`src/rtl/bcd_to_bin_seq.sv`:
```
// Sequential BCD-to-binary converter using reverse double-dabble.
// A packed BCD value is latched on start, checked for illegal digits, then
// shifted right one bit per clock with a subtract-3 correction on every digit.
// The binary result saturates to all ones when it exceeds OUT_W bits.
//
// Handshake: start is sampled only while idle (busy=0); busy stays high from
// the accepting edge through CHECK, CONV and DONE; done is a one-cycle pulse
// marking the cycle in which bin_out/ovf/err first show the new result.
module bcd_to_bin_seq #(
    parameter int DIGITS = 3,
    parameter int OUT_W  = 8
) (
    input  logic                  clk,
    input  logic                  rst_n,
    input  logic                  start,
    input  logic [4*DIGITS-1:0]   bcd_in,
    output logic                  busy,
    output logic                  done,
    output logic [OUT_W-1:0]      bin_out,
    output logic                  ovf,
    output logic                  err,
    output logic [1:0]            state_dbg
);

    localparam int BW = 4 * DIGITS;
    localparam int CW = $clog2(BW + 1);
    localparam logic [CW-1:0] LAST = CW'(BW - 1);

    typedef enum logic [1:0] {
        IDLE  = 2'd0,
        CHECK = 2'd1,
        CONV  = 2'd2,
        DONE  = 2'd3
    } state_t;

    state_t              state;
    state_t              state_nx;
    logic [BW-1:0]       s_reg;
    logic [BW-1:0]       b_reg;
    logic [BW-1:0]       s_step;
    logic [BW-1:0]       b_step;
    logic [2*BW-1:0]     sb_shift;
    logic [BW+OUT_W-1:0] b_ext;
    logic [CW-1:0]       cnt;
    logic                err_pend;
    logic                bad_digit;
    logic                ovf_c;

    assign busy      = (state != IDLE);
    assign state_dbg = state;

    // Flag any latched digit that is not a legal BCD value (above 9).
    always_comb begin
        bad_digit = 1'b0;
        for (int i = 0; i < DIGITS; i++) begin
            if (s_reg[4*i +: 4] > 4'd9) begin
                bad_digit = 1'b1;
            end
        end
    end

    // One reverse double-dabble step: shift {S,B} right, then pull 3 out of
    // every BCD digit whose top bit became set (a digit >= 8 after shifting).
    always_comb begin
        sb_shift = {s_reg, b_reg} >> 1;
        s_step   = sb_shift[2*BW-1:BW];
        b_step   = sb_shift[BW-1:0];
        for (int i = 0; i < DIGITS; i++) begin
            if (s_step[4*i+3]) begin
                s_step[4*i +: 4] = s_step[4*i +: 4] - 4'd3;
            end
        end
    end

    // Saturation detect: any set bit of B above the output width.
    always_comb begin
        b_ext = {{OUT_W{1'b0}}, b_reg};
        ovf_c = |(b_ext >> OUT_W);
    end

    // State register.
    always_ff @(posedge clk or negedge rst_n) begin
        if (!rst_n) begin
            state <= IDLE;
        end else begin
            state <= state_nx;
        end
    end

    // Next-state logic.
    always_comb begin
        state_nx = state;
        case (state)
            IDLE:    if (start) state_nx = CHECK;
            CHECK:   state_nx = bad_digit ? DONE : CONV;
            CONV:    if (cnt == LAST) state_nx = DONE;
            DONE:    state_nx = IDLE;
            default: state_nx = IDLE;
        endcase
    end

    // Working registers: latch on accept, record validity, iterate in CONV.
    always_ff @(posedge clk or negedge rst_n) begin
        if (!rst_n) begin
            s_reg    <= '0;
            b_reg    <= '0;
            cnt      <= '0;
            err_pend <= 1'b0;
        end else begin
            case (state)
                IDLE: begin
                    if (start) begin
                        s_reg    <= bcd_in;
                        b_reg    <= '0;
                        cnt      <= '0;
                        err_pend <= 1'b0;
                    end
                end
                CHECK: err_pend <= bad_digit;
                CONV: begin
                    s_reg <= s_step;
                    b_reg <= b_step;
                    cnt   <= cnt + 1'b1;
                end
                default: ;
            endcase
        end
    end

    // Result registers: written once per conversion, held through IDLE.
    always_ff @(posedge clk or negedge rst_n) begin
        if (!rst_n) begin
            done    <= 1'b0;
            bin_out <= '0;
            ovf     <= 1'b0;
            err     <= 1'b0;
        end else begin
            done <= (state == DONE);
            if (state == DONE) begin
                err <= err_pend;
                ovf <= ~err_pend & ovf_c;
                if (err_pend) begin
                    bin_out <= '0;
                end else if (ovf_c) begin
                    bin_out <= '1;
                end else begin
                    bin_out <= b_ext[OUT_W-1:0];
                end
            end
        end
    end

endmodule
```
`config.mk`:
```
export PLATFORM = ihp-sg13g2
export DESIGN_NAME = bcd_to_bin_seq
export DESIGN_NICKNAME = d
export VERILOG_FILES = /design/src/rtl/bcd_to_bin_seq.sv
export SDC_FILE = /design/constraint.sdc
export NUM_CORES = 1
export LEC_CHECK = 0
export ABC_AREA = 1
export BUFFER_PORTS_ARGS = -buffer_cell sg13g2_buf_1
export CORE_MARGIN = 22
export CORE_UTILIZATION = 35
export CTS_BUF_LIST = sg13g2_buf_8
export DETAILED_ROUTE_END_ITERATION = 8
export REMOVE_ABC_BUFFERS = 1
export SLEW_MARGIN = 10
export SYNTH_ARGS = -nofsm -noshare
export SYNTH_HDL_FRONTEND = slang
export SYNTH_SLANG_ARGS = --single-unit
```
`constraint.sdc`:
```
create_clock -name clk -period 0.8 [get_ports clk]
set_input_delay 0.16 -clock clk [delete_from_list [all_inputs] [get_ports clk]]
set_output_delay 0.16 -clock clk [all_outputs]
set_load 0.02 [all_outputs]
```
==> results.sh, run 1 <==
export IMPL_status="finished, violations left"
export IMPL_failed_checks="setup timing"
export IMPL_drv_slew=0
export IMPL_cts_tree="built"
export IMPL_fmax_mhz=1170
export IMPL_ff2ff_path_depth=7
export IMPL_avgSynthCellArea_um2=15.9
export IMPL_max_cap_viol_count=0
export IMPL_cts_sinks=42
export IMPL_layout_nets=322
export IMPL_synth_cells=225
export IMPL_grt_busiest_layer="Metal2"
export IMPL_start_kind="flip-flop"
export IMPL_required_ns=0.64
export IMPL_r2r_slack_ns=-0.03
export IMPL_period_needed_ns=0.855
export IMPL_routed_wirelength_mm=6.44
export IMPL_powerDensity_nw_per_um2=2040
export IMPL_post_dp_cell_area_um2=4150
export IMPL_first_pass_iters=4
export IMPL_die_area_um2=21100
export IMPL_final_core_util=0.456
export IMPL_synth_xor_area_share=0.0162
export IMPL_drc_errors=0
export IMPL_cts_root_buf="buf_8"
export IMPL_yosys_area_top_type="dfrbpq_1"
export IMPL_grt_util_metal4=0.00153
export IMPL_ir_worst_vdd_mv=15.7
export IMPL_place_detailed_instances=295
export IMPL_yosys_area_share_simple=0.199
export IMPL_viasPerCell=5.35
export IMPL_finClkSkew_ns=0.00309
export IMPL_leakage_nw=361
export IMPL_setup_viol=15
export IMPL_crit_type="flip-flop to output port"
export IMPL_drtIter0Drc=67
export IMPL_worstPathArrival_ns=0.69
export IMPL_crit_end="busy"
export IMPL_synth_compound_area_frac=0.132
export IMPL_clk_latency_ns=0.17
export IMPL_syn2layout_area_growth_pct=26.1
export IMPL_path_clk_slew_ns=0.03
export IMPL_stdcell_count=311
export IMPL_cts_hold_buf=0
export IMPL_worst_pin_slew_ns=0.119
export IMPL_cp_startpoint="state_dbg[1]$_DFFE_PN0P_"
export IMPL_drive_gt1_frac=0.177
export IMPL_start_util=0.362
export IMPL_core_area_um2=9910
export IMPL_drv_fanout=0
export IMPL_netlist_top_cells_area="dfrbpq_1 (57%), nand2_1 (10%), o21ai_1 (8.9%)"
export IMPL_hold_viol_final=0
export IMPL_antenna_found_initial=0
export IMPL_fin_crit_sh=1.07
export IMPL_hold_class="input pin to flip-flop"
export IMPL_antenna_cells=0
export IMPL_grt_pass1_wl_mm=10.6
export IMPL_end_kind="output port"
export IMPL_port_buffers=28
export IMPL_die_h_um=145
export IMPL_io_pins=29
export IMPL_finalWorstSetupSlack_ns=-0.0545
export IMPL_synth_top_area_share=0.574
export IMPL_ys_seq_area_frac=0.574
export IMPL_wl_per_cell_um=20.7
export IMPL_cts_buffers=9
export IMPL_post_dp_hpwl_mm=5.10
export IMPL_antenna_left=0
export IMPL_dp_slack_ns=-0.0590
export IMPL_reg2reg_from="state_dbg[0]$_DFFE_PN0P_"
export IMPL_htreeDepth=3
export IMPL_power_mw=9.22
export IMPL_r2r_end="s_reg[9]$_DFFE_PN0P_"
export IMPL_first_global_vias=1842
export IMPL_grt_util_all_layers=0.0452
export IMPL_grt_overflow_total=0
export IMPL_grtUsagemetal3=0.0760
export IMPL_row_count=26
export IMPL_cts_buffer_depth=2
export IMPL_yosys_warnings=1
export IMPL_die_w_um=145
export IMPL_slew_headroom=0.952
export IMPL_synthMuxAreaShare=0
export IMPL_ys_seq_elements=42
export IMPL_grt_max_degree=9
export IMPL_syn_area_um2=3580
export IMPL_taps=0
export IMPL_crit_fanout=8
export IMPL_ys_types=19
export IMPL_use_metal2=0.107
export IMPL_synth_comb_area_leader="simple AND/OR/NAND/NOR gates"
export IMPL_grt_setup_unrepaired="true"
export IMPL_gp_congestion=0.506
export IMPL_final_area_um2=4520
export IMPL_routed_via_count=1664
## what timing repair did
action,CTS,global route
setup buffers,0,1
gates resized for setup,23,8
endpoints found under the setup margin,38,41
pin swaps,1,2
## worst min path at each step
stage / start / end / slack, ns / depth (start not counted)
6_report: bcd_in[11] / s_reg[11]$_DFFE_PN0P_ / 0.18 / 3
5_1_grt: bcd_in[8] / s_reg[8]$_DFFE_PN0P_ / 0.19 / 3
4_1_cts: bcd_in[10] / s_reg[10]$_DFFE_PN0P_ / 0.18 / 3
3_5_place_dp: cnt[3]$_DFFE_PN0P_ / cnt[3]$_DFFE_PN0P_ / 0.29 / 1
3_3_place_gp: err$_DFFE_PN0P_ / err$_DFFE_PN0P_ / 0.27 / 2
2_1_floorplan: rst_n / b_reg[0]$_DFFE_PN0P_ / 0.26 / 0
## cell families after synthesis
family	Yosys count
flops	42
buf+inv	35
xor+xnor	4
simple gates	93
compound gates	51
## synth_stat cells
master and n:
nor2_2 1, a21oi_2 1, nor2b_1 1, buf_2 2
nand3_1 11, and2_1 1, nand2b_1 7, xnor2_1 2
a22oi_1 2, buf_8 3, nand2_1 50, buf_4 3
o21ai_1 35, nor2_1 22, buf_1 1, xor2_1 2
inv_1 26, a21oi_1 13, dfrbpq_1 42
## where the power goes
part / switching [mW] / internal (mW) / total (mW)
Combinational: 1.74 / 1.50 / 3.24
Clock: 0.551 / 0.848 / 1.40
Sequential: 0.385 / 4.20 / 4.58
## routing by layer
layer / wire length [um] / vias up
Metal5: 0 / -
Metal4: 85 / 0
Metal3: 2930 / 14
Metal2: 3420 / 732
Metal1: - / 918
## stage by stage
step / hold WS [ns] / TNS [ns]
floorplan: 0.257 / -13.43
global placement: 0.274 / -0.0979
detailed placement: 0.286 / -0.913
CTS: 0.180 / -0.121
global route: 0.194 / -2.10
finish: 0.185 / -0.234
## final cells by class
cell class	count	area, um2
Clock inverter	6	32.7
Sequential cell	42	2060
Multi-Input combinational cell	148	1270
Fill cell	612	5390
Clock buffer	9	212
Timing Repair Buffer	80	789
Inverter	26	151
## worst max-delay path, stage by stage (launching register included)
cell	delay, ns
dfrbpq_2	0.21
buf_1	0.10
nor2_2	0.08
inv_2	0.05
buf_8	0.08
## cells in the final DEF, fill, tap and decap left out, drive strengths merged
cell type   n
o21ai      35
and2        1
nand2      50
nand2b      7
inv        32
a21oi      14
nor2b       1
nand3      11
nor2       23
xor2        2
dfrbpq     42
buf        89
xnor2       2
a22oi       2
No activity file was read; power rests on OpenSTA's default activity.
==> inputs of run 2 (changes only) <==
PLACE_DENSITY_LB_ADDON = 0.25   (was unset)
==> run 2 against run 1 <==
The run still ends with setup timing unresolved. Register-to-register slack lost 0.04 ns. Non-clock buffer count is the same. Routed wire length grew 4.7%.
==> results.sh, run 2 (same netlist as run 1, synthesis figures left out) <==
export IMPL_status="finished, violations left"
export IMPL_failed_checks="setup timing"
export IMPL_nFillCells=589
export IMPL_routed_via_count=1654
export IMPL_cp_slowest_cell="dfrbpq_2"
export IMPL_hold_depth=3
export IMPL_hold_viol_final=0
export IMPL_setup_tns_ns=-1.39
export IMPL_grt_pass1_wl_mm=10.3
export IMPL_worstPathArrival_ns=0.92
export IMPL_port_buffers=28
export IMPL_final_common_cell="buf_1"
export IMPL_layout_nets=322
export IMPL_fmax_mhz=1160
export IMPL_antenna_left=0
export IMPL_start_kind="flip-flop"
export IMPL_cts_hold_buf=0
export IMPL_multi_input_area_um2=1340
export IMPL_first_global_vias=1723
export IMPL_drv_slew=0
export IMPL_setup_viol=31
export IMPL_clk_latency_ns=0.18
export IMPL_critPathMostFrequentCell="o21ai_1"
export IMPL_min_delay_start="bcd_in[11]"
export IMPL_cts_buffers=9
export IMPL_cts_sinks=42
export IMPL_power_mw=9.92
export IMPL_die_area_um2=21100
export IMPL_drc_errors=0
export IMPL_reg2reg_from="state_dbg[1]$_DFFE_PN0P_"
export IMPL_die_w_um=145
export IMPL_antenna_cells=0
export IMPL_regArea_um2=2060
export IMPL_comb_power_share=0.394
export IMPL_r2r_slack_ns=-0.07
export IMPL_swShare=0.293
export IMPL_ir_worst_vdd_mv=17.6
export IMPL_max_cap_viol_count=0
export IMPL_grt_setup_unrepaired="true"
export IMPL_wl_per_cell_um=21.7
export IMPL_post_dp_hpwl_mm=4.89
export IMPL_period_needed_ns=0.865
export IMPL_drive_gt1_frac=0.235
export IMPL_cts_buffer_depth=2
export IMPL_grt_util_all_layers=0.0443
export IMPL_gp_congestion=0.490
export IMPL_cp_startpoint="state_dbg[1]$_DFFE_PN0P_"
export IMPL_antenna_found_initial=0
export IMPL_first_pass_iters=4
export IMPL_io_pins=29
export IMPL_finClkSkew_ns=0.00463
export IMPL_p_seq_frac=0.463
export IMPL_fin_crit_sh=1.08
export IMPL_viasPerCell=5.32
export IMPL_crit_type="flip-flop to flip-flop"
export IMPL_start_util=0.362
export IMPL_ff2ff_path_depth=7
export IMPL_core_area_um2=9910
export IMPL_required_ns=0.86
export IMPL_powerDensity_nw_per_um2=2070
export IMPL_pwr_share_clk=0.143
export IMPL_row_count=26
export IMPL_cts_root_buf="buf_8"
export IMPL_leakage_nw=352
export IMPL_place_detailed_instances=284
export IMPL_htreeDepth=3
export IMPL_r2r_end="cnt[3]$_DFFE_PN0P_"
export IMPL_stdcell_count=311
export IMPL_syn2layout_area_growth_pct=33.5
export IMPL_grt_max_degree=9
export IMPL_grt_overflow_total=0
export IMPL_finalWorstSetupSlack_ns=-0.0654
export IMPL_path_clk_slew_ns=0.03
export IMPL_routed_wirelength_mm=6.74
export IMPL_critPathMaxStageDelay_ns=0.21
export IMPL_p_int_mw=7.01
export IMPL_layout_common_cells="buf_1 (49), nand2_1 (43), dfrbpq_1 (40), o21ai_1 (35), buf_8 (26)"
export IMPL_path_cells="buf_8 > inv_4 > a21oi_2 > buf_2 > o21ai_1 > nand2_1 > o21ai_1"
export IMPL_crit_fanout=4
export IMPL_slew_headroom=0.929
export IMPL_taps=0
export IMPL_hold_end="s_reg[11]$_DFFE_PN0P_"
export IMPL_worst_pin_slew_ns=0.177
export IMPL_drv_fanout=0
export IMPL_p_switching_mw=2.91
export IMPL_drtIter0Drc=127
export IMPL_die_h_um=145
export IMPL_end_kind="flip-flop"
export IMPL_hold_class="input pin to flip-flop"
export IMPL_cts_tree="built"
==> run 2: through the flow <==
stage                     hold slack (ns)  setup WS, ns  utilization  instance area, um2
final                               0.174       -0.0654        0.483                4780
after global placement              0.277       -0.0147        0.413                4090
after CTS                           0.166       -0.0471        0.468                4640
after detailed placement            0.280       -0.0404        0.413                4090
after floorplan                     0.257        -0.497            -                3440
after global routing                0.171        -0.112        0.483                4780
==> run 2: final cells by class <==
cell class                      instances  area share
Clock buffer                            9      0.0444
Sequential cell                        42       0.431
Inverter                               26      0.0330
Timing Repair Buffer                   80       0.206
Multi-Input combinational cell        148       0.279
Clock inverter                          6     0.00683
==> run 2: repair_timing <==
action                                 CTS  global route
setup endpoints to repair               37            41
setup buffers                            7             5
pin swaps                                4             9
endpoints found under the hold margin    0             0
resized for setup                       44            15
==> run 2: power by group through the flow <==
| stage | Combinational [mW] | Sequential, mW | Clock (mW) |
|---|---|---|---|
| global placement | 2.89 | 4.56 | 0 |
| finish | 3.90 | 4.59 | 1.42 |
| floorplan | 1.48 | 4.69 | 0 |
| detailed placement | 2.91 | 4.58 | 0 |
| global route | 4.27 | 4.67 | 1.53 |
| CTS | 3.63 | 4.59 | 1.44 |
==> run 2: metal layers <==
metal   global-route usage  vias up  wire length (um)
Metal5                   0        -                 0
Metal4                   0        0                37
Metal3              0.0737       15              2950
Metal2               0.108      716              3750
Metal1                   -      923                 -
==> run 2: critical path: cells and delay by family (launching register included) <==
family / cells / cell delay, ns
DFF: 1 / 0.21
and+or+nand+nor: 1 / 0.05
AOI/OAI and AO/OA: 3 / 0.23
buffers and inverters: 3 / 0.26
==> run 2: how the worst max path moves through the flow <==
| stage | slack [ns] | cells past startpoint | to |
|---|---|---|---|
| CTS | -0.05 | 7 | cnt[3]$_DFFE_PN0P_ |
| global route | -0.11 | 7 | s_reg[1]$_DFFE_PN0P_ |
| finish | -0.07 | 7 | cnt[3]$_DFFE_PN0P_ |
| detailed placement | -0.04 | 6 | cnt[3]$_DFFE_PN0P_ |
| floorplan | -0.50 | 5 | s_reg[9]$_DFFE_PN0P_ |
| global placement | -0.01 | 7 | state_dbg[0]$_DFFE_PN0P_ |
==> inputs of run 3 (changes only) <==
SETUP_SLACK_MARGIN = 0.4   (was unset)
==> run 3 against run 2 <==
The run still ends with setup timing unresolved. Sequential share of layout area down 3.6 points. Via count up 3.1%. Hold slack better by 0.0070 ns. Critical path depth unchanged. Register-to-register slack worse by 0.03 ns. Combinational power up 24%. Design area up 10%. Power up 11%. Clock power about the same. Non-clock buffer count up 20. Routed wire length up 8.0%. Count of clock-buffer cells in the layout unchanged. Critical endpoint is now ovf$_DFFE_PN0P_. Highest routed layer unchanged.
==> results.sh, run 3 (same netlist as run 1, synthesis figures left out) <==
export IMPL_antenna_left=0
export IMPL_status="finished, violations left"
export IMPL_drv_slew=0
export IMPL_fmax_mhz=1120
export IMPL_critPathMostFrequentCell="buf_1"
export IMPL_port_buffers=28
export IMPL_nFillCells=551
export IMPL_powerDensity_nw_per_um2=2080
export IMPL_grt_pass1_wl_mm=10.8
export IMPL_pwr_share_clk=0.129
export IMPL_final_area_um2=5280
export IMPL_finalWorstSetupSlack_ns=-0.0939
export IMPL_post_dp_cell_area_um2=4090
export IMPL_path_clk_slew_ns=0.03
export IMPL_max_cap_viol_count=0
export IMPL_row_count=26
export IMPL_swShare=0.284
export IMPL_drc_errors=0
export IMPL_hold_viol_final=0
export IMPL_comb_power_share=0.442
export IMPL_setup_viol=40
export IMPL_antenna_cells=0
export IMPL_finClkSkew_ns=0.00472
export IMPL_grt_max_degree=9
export IMPL_cts_sinks=42
export IMPL_layout_common_cells="buf_1 (51), nand2_1 (42), buf_8 (41), o21ai_1 (35), dfrbpq_1 (28)"
export IMPL_worstPathArrival_ns=0.94
export IMPL_gp_congestion=0.490
export IMPL_ir_worst_vdd_mv=23.1
export IMPL_antenna_found_initial=0
export IMPL_die_w_um=145
export IMPL_required_ns=0.85
export IMPL_first_global_vias=1748
export IMPL_syn2layout_area_growth_pct=47.3
export IMPL_taps=0
export IMPL_drtIter0Drc=111
export IMPL_critPathMaxStageDelay_ns=0.21
export IMPL_htreeDepth=3
export IMPL_fin_crit_sh=1.12
export IMPL_cts_root_buf="buf_8"
export IMPL_stdcell_count=331
export IMPL_failed_checks="setup timing"
export IMPL_post_dp_hpwl_mm=4.89
export IMPL_crit_type="flip-flop to flip-flop"
export IMPL_regArea_um2=2080
export IMPL_viasPerCell=5.15
export IMPL_crit_fanout=3
export IMPL_p_switching_mw=3.12
export IMPL_end_kind="flip-flop"
export IMPL_grt_setup_unrepaired="true"
export IMPL_p_seq_frac=0.429
export IMPL_slew_headroom=0.928
export IMPL_path_cells="buf_1 > nand2_2 > nor2_2 > o21ai_1 > buf_1 > buf_1 > o21ai_1"
export IMPL_grt_overflow_total=0
export IMPL_final_common_cell="buf_1"
export IMPL_period_needed_ns=0.894
export IMPL_routed_wirelength_mm=7.28
export IMPL_clk_latency_ns=0.18
export IMPL_leakage_nw=335
export IMPL_drv_fanout=0
export IMPL_worst_pin_slew_ns=0.180
export IMPL_routed_via_count=1706
export IMPL_p_int_mw=7.85
export IMPL_start_kind="flip-flop"
export IMPL_first_pass_iters=4
export IMPL_drive_gt1_frac=0.314
export IMPL_grt_util_all_layers=0.0466
export IMPL_die_area_um2=21100
export IMPL_cp_slowest_cell="dfrbpq_2"
export IMPL_die_h_um=145
export IMPL_place_detailed_instances=284
export IMPL_cts_tree="built"
export IMPL_wl_per_cell_um=22.0
export IMPL_cts_buffer_depth=2
export IMPL_multi_input_area_um2=1340
export IMPL_layout_nets=342
export IMPL_setup_tns_ns=-2.03
export IMPL_core_area_um2=9910
export IMPL_start_util=0.362
export IMPL_cts_buffers=9
export IMPL_hold_class="input pin to async pin"
export IMPL_io_pins=29
-- run 3: cell types whose count changed in the layout (fill, tap and decap cells not counted), moves of 2 or more --
cell	change
buf_1	+2
dfrbpq_1	-12
buf_16	+2
dfrbpq_2	+12
buf_8	+15
-- run 3: routing by layer --
layer	wire, um	up-vias	GRT usage
Metal4	50	0	0
Metal1	-	957	-
Metal3	3010	18	0.0753
Metal5	0	-	0
Metal2	4230	731	0.116
-- run 3: power groups by stage --
stage	Clock [mW]	Sequential, mW	Combinational (mW)
2_1_floorplan	0	4.69	1.48
3_3_place_gp	0	4.56	2.89
3_5_place_dp	0	4.58	2.91
4_1_cts	1.44	4.68	4.23
5_1_grt	1.53	4.77	5.24
6_report	1.42	4.71	4.85
-- run 3: final timing paths --
check | start | to | slack [ns] | cells past startpoint
max | state_dbg[1]$_DFFE_PN0P_ | ovf$_DFFE_PN0P_ | -0.09 | 7
min | rst_n | s_reg[11]$_DFFE_PN0P_ | 0.18 | 1
max reg2reg | state_dbg[1]$_DFFE_PN0P_ | ovf$_DFFE_PN0P_ | -0.09 | 7
min reg2reg | b_reg[0]$_DFFE_PN0P_ | b_reg[0]$_DFFE_PN0P_ | 0.29 | 2
max in group asynchronous | rst_n | b_reg[6]$_DFFE_PN0P_ | 0.40 | 3
min in group clk | bcd_in[11] | s_reg[11]$_DFFE_PN0P_ | 0.19 | 3
-- run 3: stage by stage --
step | util | total power, mW | setup WS, ns | hold slack [ns]
2_1_floorplan | - | 6.17 | -0.497 | 0.257
3_3_place_gp | 0.413 | 7.46 | -0.0147 | 0.277
3_5_place_dp | 0.413 | 7.49 | -0.0404 | 0.280
4_1_cts | 0.503 | 10.4 | -0.0471 | 0.166
5_1_grt | 0.533 | 11.5 | -0.141 | 0.163
6_report | 0.533 | 11.0 | -0.0939 | 0.181
-- run 3: what timing repair did --
item | CTS | global route
hold buffers | 0 | 0
pin swaps | 5 | 6
endpoints found under the setup margin | 87 | 56
resized for setup | 85 | 25
setup buffers | 19 | 13
-- run 3: critical path, delay by kind of cell (launching register included) --
kind / cells / cell delay, ns
AOI/OAI and AO/OA: 2 / 0.12
buffers and inverters: 3 / 0.26
DFF: 1 / 0.21
and+or+nand+nor: 2 / 0.17
-- run 3: area by class of cell --
type	instances	share of cell area
Inverter	26	0.0299
Clock inverter	6	0.00619
Multi-Input combinational cell	148	0.254
Sequential cell	42	0.395
Timing Repair Buffer	100	0.275
Clock buffer	9	0.0402
